**src/rtl/suerv_pkg.sv**
```systemverilog
// Shared types and constants for the SueRV32 fetch front end.
package suerv_pkg;

  typedef enum logic [1:0] {
    IDLE = 2'd0,
    REQ  = 2'd1,
    WAIT = 2'd2,
    HOLD = 2'd3
  } fetch_state_e;

  localparam int unsigned ILEN_BYTES    = 4;
  localparam logic [31:0] NOP_INSTR     = 32'h0000_0013;
  localparam logic [31:0] DEF_RESET_VEC = 32'h0000_0000;
  localparam logic [31:0] DEF_TRAP_VEC  = 32'h0000_0100;

  function automatic logic is_misaligned(input logic [31:0] addr);
    return addr[1:0] != 2'b00;
  endfunction

endpackage

```
**src/rtl/fetch_npc_sel.sv**
```systemverilog
// Next-PC priority select: trap, then redirect (misaligned targets divert to the
// trap vector), then sequential pc + 4 with natural 32-bit wrap.
module fetch_npc_sel
  import suerv_pkg::*;
#(
  parameter logic [31:0] TRAP_VEC = DEF_TRAP_VEC
) (
  input  logic        trap_i,
  input  logic        redirect_i,
  input  logic [31:0] target_i,
  input  logic [31:0] pc_i,
  output logic [31:0] npc_o,
  output logic        misalign_o
);

  always_comb begin
    misalign_o = 1'b0;
    npc_o      = pc_i + 32'(ILEN_BYTES);
    if (trap_i) begin
      npc_o = TRAP_VEC;
    end else if (redirect_i) begin
      if (is_misaligned(target_i)) begin
        npc_o      = TRAP_VEC;
        misalign_o = 1'b1;
      end else begin
        npc_o = target_i;
      end
    end
  end

endmodule

```
**src/rtl/fetch_ctrl.sv**
```systemverilog
// SueRV32 fetch sequencer: owns the PC, runs a single-outstanding req/gnt/rvalid
// handshake to instruction memory and presents fetched words to decode.
module fetch_ctrl
  import suerv_pkg::*;
#(
  parameter logic [31:0] RESET_VEC = DEF_RESET_VEC,
  parameter logic [31:0] TRAP_VEC  = DEF_TRAP_VEC
) (
  input  logic        clk,
  input  logic        rstn,
  input  logic        stall_i,
  input  logic        redirect_i,
  input  logic [31:0] redirect_pc_i,
  input  logic        trap_i,
  output logic        imem_req_o,
  output logic [31:0] imem_addr_o,
  input  logic        imem_gnt_i,
  input  logic        imem_rvalid_i,
  input  logic [31:0] imem_rdata_i,
  output logic        instr_valid_o,
  output logic [31:0] instr_o,
  output logic [31:0] instr_pc_o,
  output logic        misalign_o,
  output logic [31:0] pc_o
);

  fetch_state_e state_q;
  logic [31:0]  pc_q, pc_d;
  logic [31:0]  addr_q;
  logic         req_q;
  logic         kill_q;
  logic         instr_valid_q;
  logic [31:0]  instr_q;
  logic [31:0]  instr_pc_q;
  logic         misalign_q;

  logic [31:0]  npc;
  logic         npc_misalign;
  logic         flush;
  logic         retire;

  fetch_npc_sel #(
    .TRAP_VEC (TRAP_VEC)
  ) u_npc_sel (
    .trap_i     (trap_i),
    .redirect_i (redirect_i),
    .target_i   (redirect_pc_i),
    .pc_i       (pc_q),
    .npc_o      (npc),
    .misalign_o (npc_misalign)
  );

  assign flush  = trap_i | redirect_i;
  // A redirect arriving with the data flushes it just like an earlier kill would.
  assign retire = (state_q == WAIT) && imem_rvalid_i && !kill_q && !flush;

  // With no kill pending, pc_q equals the address on the bus while in REQ,
  // so the sequential mux output is exactly the granted address + 4.
  always_comb begin
    pc_d = pc_q;
    if (flush) begin
      pc_d = npc;
    end else if (state_q == REQ && imem_gnt_i && !kill_q) begin
      pc_d = npc;
    end
  end

  always_ff @(posedge clk or negedge rstn) begin
    if (!rstn) begin
      state_q       <= IDLE;
      pc_q          <= RESET_VEC;
      addr_q        <= RESET_VEC;
      req_q         <= 1'b0;
      kill_q        <= 1'b0;
      instr_valid_q <= 1'b0;
      instr_q       <= NOP_INSTR;
      instr_pc_q    <= 32'h0000_0000;
      misalign_q    <= 1'b0;
    end else begin
      pc_q          <= pc_d;
      misalign_q    <= npc_misalign;
      instr_valid_q <= retire | (instr_valid_q & stall_i & ~flush);
      if (retire) begin
        instr_q    <= imem_rdata_i;
        instr_pc_q <= addr_q;
      end
      case (state_q)
        IDLE: begin
          state_q <= REQ;
          req_q   <= 1'b1;
          addr_q  <= pc_d;
        end
        REQ: begin
          kill_q <= kill_q | flush;
          if (imem_gnt_i) begin
            state_q <= WAIT;
            req_q   <= 1'b0;
          end
        end
        WAIT: begin
          if (imem_rvalid_i) begin
            kill_q <= 1'b0;
            if (retire && stall_i) begin
              state_q <= HOLD;
            end else begin
              state_q <= REQ;
              req_q   <= 1'b1;
              addr_q  <= pc_d;
            end
          end else begin
            kill_q <= kill_q | flush;
          end
        end
        HOLD: begin
          if (!stall_i) begin
            state_q <= REQ;
            req_q   <= 1'b1;
            addr_q  <= pc_d;
          end
        end
      endcase
    end
  end

  assign imem_req_o    = req_q;
  assign imem_addr_o   = addr_q;
  assign instr_valid_o = instr_valid_q;
  assign instr_o       = instr_q;
  assign instr_pc_o    = instr_pc_q;
  assign misalign_o    = misalign_q;
  assign pc_o          = pc_q;

endmodule

```
**config.mk**
```make
export PLATFORM = ihp-sg13g2
export DESIGN_NAME = fetch_ctrl
export DESIGN_NICKNAME = d
export VERILOG_FILES = /design/src/rtl/suerv_pkg.sv /design/src/rtl/fetch_npc_sel.sv /design/src/rtl/fetch_ctrl.sv
export SDC_FILE = /design/constraint.sdc
export NUM_CORES = 1
export LEC_CHECK = 0
export ABC_AREA = 1
export BUFFER_PORTS_ARGS = -buffer_cell sg13g2_buf_2
export CORE_MARGIN = 20
export CORE_UTILIZATION = 45
export DETAILED_ROUTE_END_ITERATION = 10
export HOLD_SLACK_MARGIN = 0.05
export PLACE_DENSITY = 0.72
export SLEW_MARGIN = 20
export SYNTH_ARGS = -nofsm -noshare
export SYNTH_HDL_FRONTEND = slang
export SYNTH_HIERARCHICAL = 1
export SYNTH_SLANG_ARGS = --single-unit
```
**constraint.sdc**
```tcl
create_clock -name clk -period 3.6 [get_ports clk]
set_input_delay 0.36 -clock clk [delete_from_list [all_inputs] [get_ports clk]]
set_output_delay 0.36 -clock clk [all_outputs]
set_load 0.03 [all_outputs]
```
==> summary.json, run 1 <==
{
  "drt-metal2-wl_mm": 14.0,
  "detailedRoute.firstPassIterationCount": 4,
  "seq_power_share": 0.477,
  "p_leak_nw": 701,
  "synth.area.top_cells": "sg13g2_dfrbpq_1 59%, sg13g2_nand2_1 14%, sg13g2_mux2_1 9.9%, sg13g2_nand3_1 5.1%, sg13g2_a21oi_1 1.8%",
  "synth_common_cells": "217 x sg13g2_nand2_1, 134 x sg13g2_dfrbpq_1, 63 x sg13g2_nand3_1",
  "stdcell_count": 929,
  "power.switching_mw": 1.25,
  "worstPathRequired_ns": 3.85,
  "synth_fp_nets": 708,
  "critical_path.max_fanout": 7,
  "worst_clock_skew_ns": 0.0134,
  "tritoncts_num_sinks": 134,
  "synth-seq-cells": 134,
  "tmin_final_ns": 3.17,
  "postSynthCellCount": 637,
  "postRouteAntennaNets": 0,
  "yosys.cell_types.count": 22,
  "cts_hold_buf": 0,
  "clkPwrFrac": 0.349,
  "cts_tree": "done",
  "vias": 5148,
  "layout.core_utilization": 0.606,
  "routed_wl_mm": 25.8,
  "failed_checks": "max-fanout violations",
  "well_tap_count": 0,
  "crit_start": "pc_o[2]",
  "clockBufferDepth": 3,
  "numCtsBuffers": 49,
  "globalRouteOverflowTotal": 0,
  "initial_core_util": 0.460,
  "antenna_cells": 0,
  "area_growth_pct": 31.9,
  "via_per_inst": 5.54,
  "timing.critical_path.arrival_ns": 3.42,
  "fin_total_pwr_mw": 5.32,
  "grt_pass1_wl_mm": 39.1,
  "total_number_of_nets_in_the_final_design": 996,
  "comb_power_share": 0.174,
  "vdd.ir_drop.worst_mv": 4.97,
  "worst-slew-pin-transition_ns": 0.366,
  "root_buffer": "sg13g2_buf_8",
  "rr_startpoint": "pc_o[2]",
  "grtUsageTotal": 0.0885,
  "final_design_area_no_fill_um2": 14800,
  "fin_worst_hold_slack_ns": 0.154,
  "crit_path_start_kind": "flip-flop",
  "status": "finished, violations left",
  "final.period_utilization": 0.881,
  "postCtsResizedCells": 0,
  "detailroute.wirelength.metal3_mm": 11.2,
  "cap_violations": 0,
  "wl_per_cell_um": 27.8,
  "worst_skew_pair.late_latency_ns": 0.37,
  "path_class": "reg -> reg",
  "totalNegativeSetupSlack_ns": 0,
  "dr_wl_metal4_um": 580,
  "pin_count": 202,
  "vias_in_the_first_global_route": 5518,
  "post_synth_instance_area_um2": 11200,
  "final_layout_size_suffix_gt1_frac": 0.286,
  "fmaxAchievable_ghz": 0.315,
  "final_critical_path_setup_slack_ns": 0.429,
  "ys_dominant_reg_cell": "sg13g2_dfrbpq_1",
  "dp_cells": 874,
  "mean_post_synth_cell_area_um2": 17.6,
  "yosysMostFrequentCell": "sg13g2_nand2_1",
  "yosysTopAreaCell": "sg13g2_dfrbpq_1",
  "die-height_um": 198,
  "ys.warnings.count": 4,
  "die_width_um": 198,
  "worstSetupEndpointType": "flip-flop",
  "path_clk_slew_ns": 0.02,
  "p_sw_frac": 0.235,
  "post-route-drc-count": 0,
  "dp_worst_setup_slack_ns": 0.468,
  "placed_area_um2": 13300,
  "dieArea_um2": 39200,
  "placeable_core_region_um2": 24400,
  "floorplan.rows": 41,
  "hold_start": "imem_rdata_i[1]",
  "rsz0062_at_grt": "no",
  "slew_violations": 0,
  "place.port_buffers": 201,
  "power.density_nw_per_um2": 359,
  "gpl.final_weighted_congestion": 0.545,
  "drt_first_iter_violations": 309,
  "slew-limit-headroom": 0.854,
  "hold_viol": 0,
  "timing.final.setup_violations": 0,
  "antenna_violations_before_repair": 0,
  "internal-power_mw": 4.07,
  "synth_largest_type_area_fraction": 0.585,
  "fanout_violations": 1,
  "worst_hold_path_type": "in -> reg",
  "pin_count_of_the_biggest_net_entering_global_routing": 17,
  "cts_setup_buffers": 0,
  "h-tree-depth": 5,
  "seq_area_frac_synth": 0.585,
  "dpl.hpwl_mm": 20.3
}
## sequential cells by signal (all words and copies together), names as in the netlist
name,flops
kill_q,1
state_q,2
pc_o,32
instr_pc_o,32
misalign_o,1
imem_addr_o,32
imem_req_o,1
instr_o,32
instr_valid_o,1
## area by class of cell
type | count | area, um^2
repair buffers | 265 | 2290
clock inverters | 6 | 32.7
inverters | 36 | 201
clock buffers | 49 | 1500
flip-flops and latches | 134 | 6560
fillers | 1292 | 9610
multi-input cells | 439 | 4200
## cells in the final DEF, fill, tap and decap left out, types with 6 or more instances in the layout
cell,Yosys,final
sg13g2_o21ai_1,15,15
sg13g2_inv_1,35,41
sg13g2_nand3_1,63,63
sg13g2_buf_16,0,16
sg13g2_buf_2,14,201
sg13g2_a21oi_1,22,22
sg13g2_buf_8,0,33
sg13g2_nand2_1,217,217
sg13g2_nor3_2,6,6
sg13g2_nor2_1,16,16
sg13g2_nand2b_1,14,14
sg13g2_mux2_1,61,61
sg13g2_dfrbpq_1,134,134
sg13g2_buf_1,11,64
## critical path, cell delays in order, from the launching register on
cell and delay, ns:
sg13g2_dfrbpq_1 0.24, sg13g2_nand3_1 0.20, sg13g2_nor3_2 0.14, sg13g2_nand4_1 0.25
sg13g2_nor3_2 0.19, sg13g2_nand4_1 0.29, sg13g2_nor3_2 0.19, sg13g2_nand4_1 0.25
sg13g2_nor3_2 0.19, sg13g2_nand4_1 0.26, sg13g2_nor3_2 0.22, sg13g2_nand3_1 0.18
sg13g2_nand2b_1 0.07, sg13g2_nand3_1 0.08, sg13g2_a21oi_1 0.08, sg13g2_nand2_1 0.06
sg13g2_nand2_1 0.06, sg13g2_nand2_1 0.05, sg13g2_nand2_1 0.03
## per-layer routing
| metal | vias to the layer above | track usage | part of all wire |
|---|---|---|---|
| Metal4 | 2 | 0.00159 | 0.022 |
| Metal3 | 84 | 0.139 | 0.43 |
| Metal2 | 2283 | 0.223 | 0.54 |
| Metal5 | - | 0 | 0.0022 |
| Metal1 | 2779 | - | - |
## power by group through the flow
stage	clock network, mW	registers, mW	logic, mW
after detailed placement	0	2.55	0.942
after global placement	0	2.54	0.932
after global routing	1.95	2.56	1.01
after CTS	1.87	2.54	0.948
after floorplan	0	2.77	0.318
final	1.85	2.54	0.927
## path summary, 6_finish.rpt
| path | cells past startpoint | slack [ns] | end |
|---|---|---|---|
| max | 18 | 0.43 | imem_addr_o[30] |
| min in group asynchronous | 1 | 0.23 | imem_addr_o[27] |
| min reg2reg | 2 | 0.30 | imem_req_o |
| min | 2 | 0.15 | instr_o[1] |
| max reg2reg | 18 | 0.43 | imem_addr_o[30] |
| max in group asynchronous | 5 | 2.47 | pc_o[15] |
## kinds of logic after synthesis
| group | Yosys count | synth area share |
|---|---|---|
| mux | 61 | 0.0987 |
| xor+xnor | 1 | 0.00129 |
| flops | 134 | 0.585 |
| buf+inv | 64 | 0.0403 |
| simple gates | 339 | 0.244 |
| compound gates | 38 | 0.0309 |
(Power assumes the default switching activity.)
==> run 2: changes to the inputs <==
Settings changed: PLACE_DENSITY 0.72 to unset, PLACE_DENSITY_LB_ADDON set to 0.15.
==> summary.json, run 2 (synthesized netlist as in run 1, its figures left out) <==
{
  "numCtsBuffers": 49,
  "post-route-drc-count": 0,
  "pin_count_of_the_biggest_net_entering_global_routing": 17,
  "min_path_cells": 2,
  "fillCellCount": 1280,
  "worst-slew-pin-transition_ns": 0.376,
  "drt-metal2-wl_mm": 13.9,
  "fmaxAchievable_ghz": 0.327,
  "placed_area_um2": 13200,
  "worst_hold_path_type": "in -> reg",
  "totalNegativeSetupSlack_ns": 0,
  "worstPathRequired_ns": 3.85,
  "vias": 5243,
  "final.period_utilization": 0.849,
  "die_width_um": 198,
  "seq_power_share": 0.477,
  "clockBufferDepth": 3,
  "timing.critical_path.arrival_ns": 3.31,
  "final_design_area_no_fill_um2": 14800,
  "vdd.ir_drop.worst_mv": 18.0,
  "status": "finished, violations left",
  "initial_core_util": 0.460,
  "critical_path.max_fanout": 7,
  "regArea_um2": 6560,
  "worst_skew_pair.late_latency_ns": 0.37,
  "dp_worst_setup_slack_ns": 0.602,
  "critPathTopFamily": "simple AND/OR/NAND/NOR gates",
  "dr_wl_metal4_um": 360,
  "pin_count": 202,
  "floorplan.rows": 41,
  "worst-path-stages": 18,
  "gpl.final_weighted_congestion": 0.574,
  "timing.critical_path.slowest_stage_cell": "sg13g2_nand4_1",
  "final_layout_size_suffix_gt1_frac": 0.288,
  "dpl.hpwl_mm": 20.3,
  "antenna_cells": 0,
  "path_clk_slew_ns": 0.02,
  "path_class": "reg -> reg",
  "cts_tree": "done",
  "comb_power_share": 0.174,
  "worst_clock_skew_ns": 0.00394,
  "hold_viol": 0,
  "layout.cells.most_common": "sg13g2_nand2_1",
  "well_tap_count": 0,
  "most-common-layout-cells": "217 x sg13g2_nand2_1, 201 x sg13g2_buf_2, 134 x sg13g2_dfrbpq_1, 63 x sg13g2_nand3_1, 61 x sg13g2_mux2_1",
  "clkPwrFrac": 0.350,
  "grt_pass1_wl_mm": 39.2,
  "place.port_buffers": 201,
  "root_buffer": "sg13g2_buf_8",
  "drt_first_iter_violations": 236,
  "fanout_violations": 1,
  "wl_per_cell_um": 28.0,
  "slew-limit-headroom": 0.850,
  "tritoncts_num_sinks": 134,
  "max_stage_delay_ns": 0.26,
  "cts_setup_buffers": 0,
  "timing.final.setup_violations": 0,
  "die-height_um": 198,
  "total_number_of_nets_in_the_final_design": 991,
  "via_per_inst": 5.67,
  "rsz0062_at_grt": "no",
  "crit_chain": "nand3_1 -> nor3_2 -> nand4_1 -> nor3_2 -> nand4_1 -> nor3_2 -> nand4_1 -> nor3_2 -> nand4_1 -> nor3_2 -> nand3_1 -> nand2b_1 -> nand3_1 -> a21oi_1 -> nand2_1 -> nand2_1 -> nand2_1 -> nand2_1",
  "fin_total_pwr_mw": 5.32,
  "cpMostUsedCell": "sg13g2_nor3_2",
  "antenna_violations_before_repair": 0,
  "cts_hold_buf": 0,
  "vias_in_the_first_global_route": 5547,
  "final_critical_path_setup_slack_ns": 0.543,
  "p_leak_nw": 709,
  "power.density_nw_per_um2": 360,
  "power.switching_mw": 1.25,
  "area_growth_pct": 31.5,
  "detailedRoute.firstPassIterationCount": 4,
  "failed_checks": "max-fanout violations",
  "routed_wl_mm": 25.9,
  "h-tree-depth": 5,
  "worstSetupEndpointType": "flip-flop",
  "postCtsResizedCells": 0,
  "area_taken_by_multi_input_logic_gates_um2": 4200,
  "crit_path_start_kind": "flip-flop",
  "internal-power_mw": 4.07,
  "postRouteAntennaNets": 0,
  "detailroute.wirelength.metal3_mm": 11.6,
  "cap_violations": 0,
  "dieArea_um2": 39200,
  "slew_violations": 0,
  "tmin_final_ns": 3.06,
  "globalRouteOverflowTotal": 0,
  "placeable_core_region_um2": 24400,
  "critical_path.n_buffers_inverters": 0,
  "grtUsageTotal": 0.0886,
  "fin_worst_hold_slack_ns": 0.138,
  "p_sw_frac": 0.235,
  "ff2ff_path_depth": 18
}
## run 2: cell count changes in the layout (fill, tap and decap cells not counted)
cell	delta
sg13g2_buf_1	-5
## run 2: power groups by stage
stage	Clock, mW	Sequential (mW)	Combinational (mW)
2_1_floorplan	0	2.77	0.318
3_3_place_gp	0	2.54	0.936
3_5_place_dp	0	2.55	0.942
4_1_cts	1.88	2.54	0.944
5_1_grt	1.95	2.56	1.01
6_report	1.86	2.53	0.925
## run 2: final cells by class
class | count | area share
clock inverters | 6 | 0.00221
multi-input cells | 439 | 0.285
clock buffers | 49 | 0.102
inverters | 36 | 0.0136
flip-flops and latches | 134 | 0.445
repair buffers | 260 | 0.153
## run 2: metal layers
metal / up-vias / track usage / share of wire
Metal1: 2763 / - / -
Metal2: 2409 / 0.222 / 0.54
Metal3: 71 / 0.141 / 0.45
Metal5: - / 0 / 0
Metal4: 0 / 0 / 0.014
## run 2: path summary, 6_finish.rpt
path	start	slack, ns	to
max in group asynchronous	rstn	2.35	imem_addr_o[16]
hold reg to reg	imem_req_o	0.28	imem_req_o
min in group asynchronous	rstn	0.23	instr_pc_o[7]
setup / recovery	pc_o[2]	0.54	imem_addr_o[30]
hold / removal	imem_rdata_i[1]	0.14	instr_o[1]
setup reg to reg	pc_o[2]	0.54	imem_addr_o[30]
## run 2: worst register-to-register path, stage delays in order, from the launching register on
cell,delay (ns)
sg13g2_dfrbpq_1,0.24
sg13g2_nand3_1,0.19
sg13g2_nor3_2,0.15
sg13g2_nand4_1,0.25
sg13g2_nor3_2,0.19
sg13g2_nand4_1,0.26
sg13g2_nor3_2,0.19
sg13g2_nand4_1,0.25
sg13g2_nor3_2,0.19
sg13g2_nand4_1,0.26
sg13g2_nor3_2,0.20
sg13g2_nand3_1,0.17
sg13g2_nand2b_1,0.07
sg13g2_nand3_1,0.07
sg13g2_a21oi_1,0.08
sg13g2_nand2_1,0.06
sg13g2_nand2_1,0.05
sg13g2_nand2_1,0.05
sg13g2_nand2_1,0.04
## run 2: stage by stage
stage,std cells,utilization
6_report,924,0.605
5_1_grt,924,0.605
4_1_cts,924,0.605
3_5_place_dp,869,0.542
3_3_place_gp,869,0.542
2_1_floorplan,637,-
==> run 3: changes to the inputs <==
Clock period 3.6 ns to 3.07 ns, I/O delays scaled along.
==> summary.json, run 3 (synthesized netlist as in run 1, its figures left out) <==
{
  "drt_first_iter_violations": 197,
  "ff2ff_path_depth": 21,
  "most-common-layout-cells": "217 x sg13g2_nand2_1, 204 x sg13g2_buf_2, 134 x sg13g2_dfrbpq_1, 67 x sg13g2_buf_1, 63 x sg13g2_nand3_1",
  "timing.critical_path.slowest_stage_cell": "sg13g2_dfrbpq_1",
  "dp_worst_setup_slack_ns": -0.0206,
  "post-route-drc-count": 0,
  "failed_checks": "max-fanout violations",
  "floorplan.rows": 41,
  "drt-metal2-wl_mm": 14.5,
  "gpl.final_weighted_congestion": 0.571,
  "path_class": "reg -> reg",
  "wl_per_cell_um": 28.5,
  "cts_hold_buf": 0,
  "worstPathRequired_ns": 3.32,
  "die-height_um": 198,
  "die_width_um": 198,
  "worst_skew_pair.late_latency_ns": 0.37,
  "hold_start": "imem_rdata_i[0]",
  "worstSetupEndpointType": "flip-flop",
  "final.period_utilization": 0.949,
  "tritoncts_num_sinks": 134,
  "pin_count_of_the_biggest_net_entering_global_routing": 17,
  "hold_viol": 0,
  "p_leak_nw": 704,
  "area_growth_pct": 32.3,
  "crit_chain": "nand3_1 -> nor3_2 -> nand4_1 -> buf_2 -> nor3_2 -> nand4_1 -> buf_2 -> nor3_2 -> nand4_1 -> nor3_2 -> nand4_1 -> buf_2 -> nor3_2 -> nand3_1 -> nand2b_1 -> nand3_1 -> a21oi_1 -> nand2_1 -> nand2_1 -> nand2_1 -> nand2_1",
  "path_clk_slew_ns": 0.03,
  "final_critical_path_setup_slack_ns": 0.157,
  "min_delay_worst_endpoint": "instr_o[0]",
  "setup.reg_to_reg.worst_slack_ns": 0.16,
  "routed_wl_mm": 26.7,
  "place.port_buffers": 201,
  "detailroute.wirelength.metal3_mm": 11.7,
  "timing.critical_path.arrival_ns": 3.16,
  "globalRouteOverflowTotal": 0,
  "antenna_violations_before_repair": 0,
  "max_stage_delay_ns": 0.24,
  "tmin_final_ns": 2.91,
  "detailedRoute.firstPassIterationCount": 4,
  "numCtsBuffers": 49,
  "dpl.hpwl_mm": 20.7,
  "pin_count": 202,
  "clockBufferDepth": 3,
  "cts_tree": "done",
  "critical_path.max_fanout": 7,
  "slew-limit-headroom": 0.833,
  "layout.cells.most_common": "sg13g2_nand2_1",
  "vias": 5295,
  "rr_startpoint": "pc_o[2]",
  "placed_area_um2": 13200,
  "min_path_cells": 2,
  "vias_in_the_first_global_route": 5577,
  "worst_clock_skew_ns": 0.00917,
  "postCtsResizedCells": 0,
  "via_per_inst": 5.66,
  "status": "finished, violations left",
  "critPathTopFamily": "simple AND/OR/NAND/NOR gates",
  "cts_setup_buffers": 0,
  "cpMostUsedCell": "sg13g2_nor3_2",
  "final_design_area_no_fill_um2": 14800,
  "crit_path_start_kind": "flip-flop",
  "worst-slew-pin-transition_ns": 0.420,
  "power.density_nw_per_um2": 421,
  "final_layout_size_suffix_gt1_frac": 0.288,
  "vdd.ir_drop.worst_mv": 4.39,
  "critical_path.n_buffers_inverters": 3,
  "placeable_core_region_um2": 24400,
  "endpoint_of_the_worst_register_to_register_path": "imem_addr_o[30]",
  "dr_wl_metal4_um": 469,
  "grt_pass1_wl_mm": 39.9,
  "well_tap_count": 0,
  "fanout_violations": 1,
  "grtUsageTotal": 0.0899,
  "timing.final.setup_violations": 0,
  "cap_violations": 0,
  "antenna_cells": 0,
  "initial_core_util": 0.460,
  "h-tree-depth": 5,
  "fmaxAchievable_ghz": 0.343,
  "postRouteAntennaNets": 0,
  "worst_hold_path_type": "in -> reg",
  "root_buffer": "sg13g2_buf_8",
  "dieArea_um2": 39200,
  "total_number_of_nets_in_the_final_design": 1002,
  "slew_violations": 0
}
run 3: cell count changes in the layout (fill, tap and decap cells not counted), sizes merged:
| cell | previous run | this run |
|---|---|---|
| buf | 309 | 320 |
run 3: layout make-up:
| class | instances | area, um^2 |
|---|---|---|
| multi-input cells | 439 | 4200 |
| clock buffers | 49 | 1500 |
| inverters | 36 | 201 |
| repair buffers | 271 | 2340 |
| clock inverters | 6 | 32.7 |
| fillers | 1279 | 9560 |
| flip-flops and latches | 134 | 6560 |
run 3: through the flow:
stage	setup TNS (ns)	hold WS, ns	power (mW)	utilization	instances
2_1_floorplan	0	0.268	3.62	-	637
4_1_cts	0	0.0693	6.30	0.605	925
5_1_grt	-0.0486	0.0573	6.48	0.608	935
3_3_place_gp	0	0.281	4.07	0.542	870
3_5_place_dp	-0.0206	0.281	4.09	0.542	870
6_report	0	0.0848	6.25	0.608	935
run 3: how the worst max path moves through the flow:
| stage | startpoint | end | slack (ns) | depth (start not counted) |
|---|---|---|---|---|
| detailed placement | pc_o[2] | imem_addr_o[30] | -0.02 | 18 |
| floorplan | pc_o[2] | imem_addr_o[30] | 0.40 | 18 |
| global placement | pc_o[2] | imem_addr_o[30] | 0.18 | 18 |
| finish | pc_o[2] | imem_addr_o[30] | 0.16 | 21 |
| CTS | pc_o[2] | imem_addr_o[30] | 0.009 | 18 |
| global route | pc_o[2] | imem_addr_o[30] | -0.03 | 21 |
run 3: where the power goes:
group | internal [mW] | switching [mW]
clock | 1.55 | 0.644
sequential | 2.84 | 0.136
combinational | 0.382 | 0.701
total | 4.77 | 1.48
run 3: routing by layer:
layer | global-route usage | vias up | share of wire
Metal1 | - | 2789 | -
Metal2 | 0.229 | 2416 | 0.54
Metal3 | 0.141 | 90 | 0.44
Metal4 | 0 | 0 | 0.018
Metal5 | 0 | - | 0
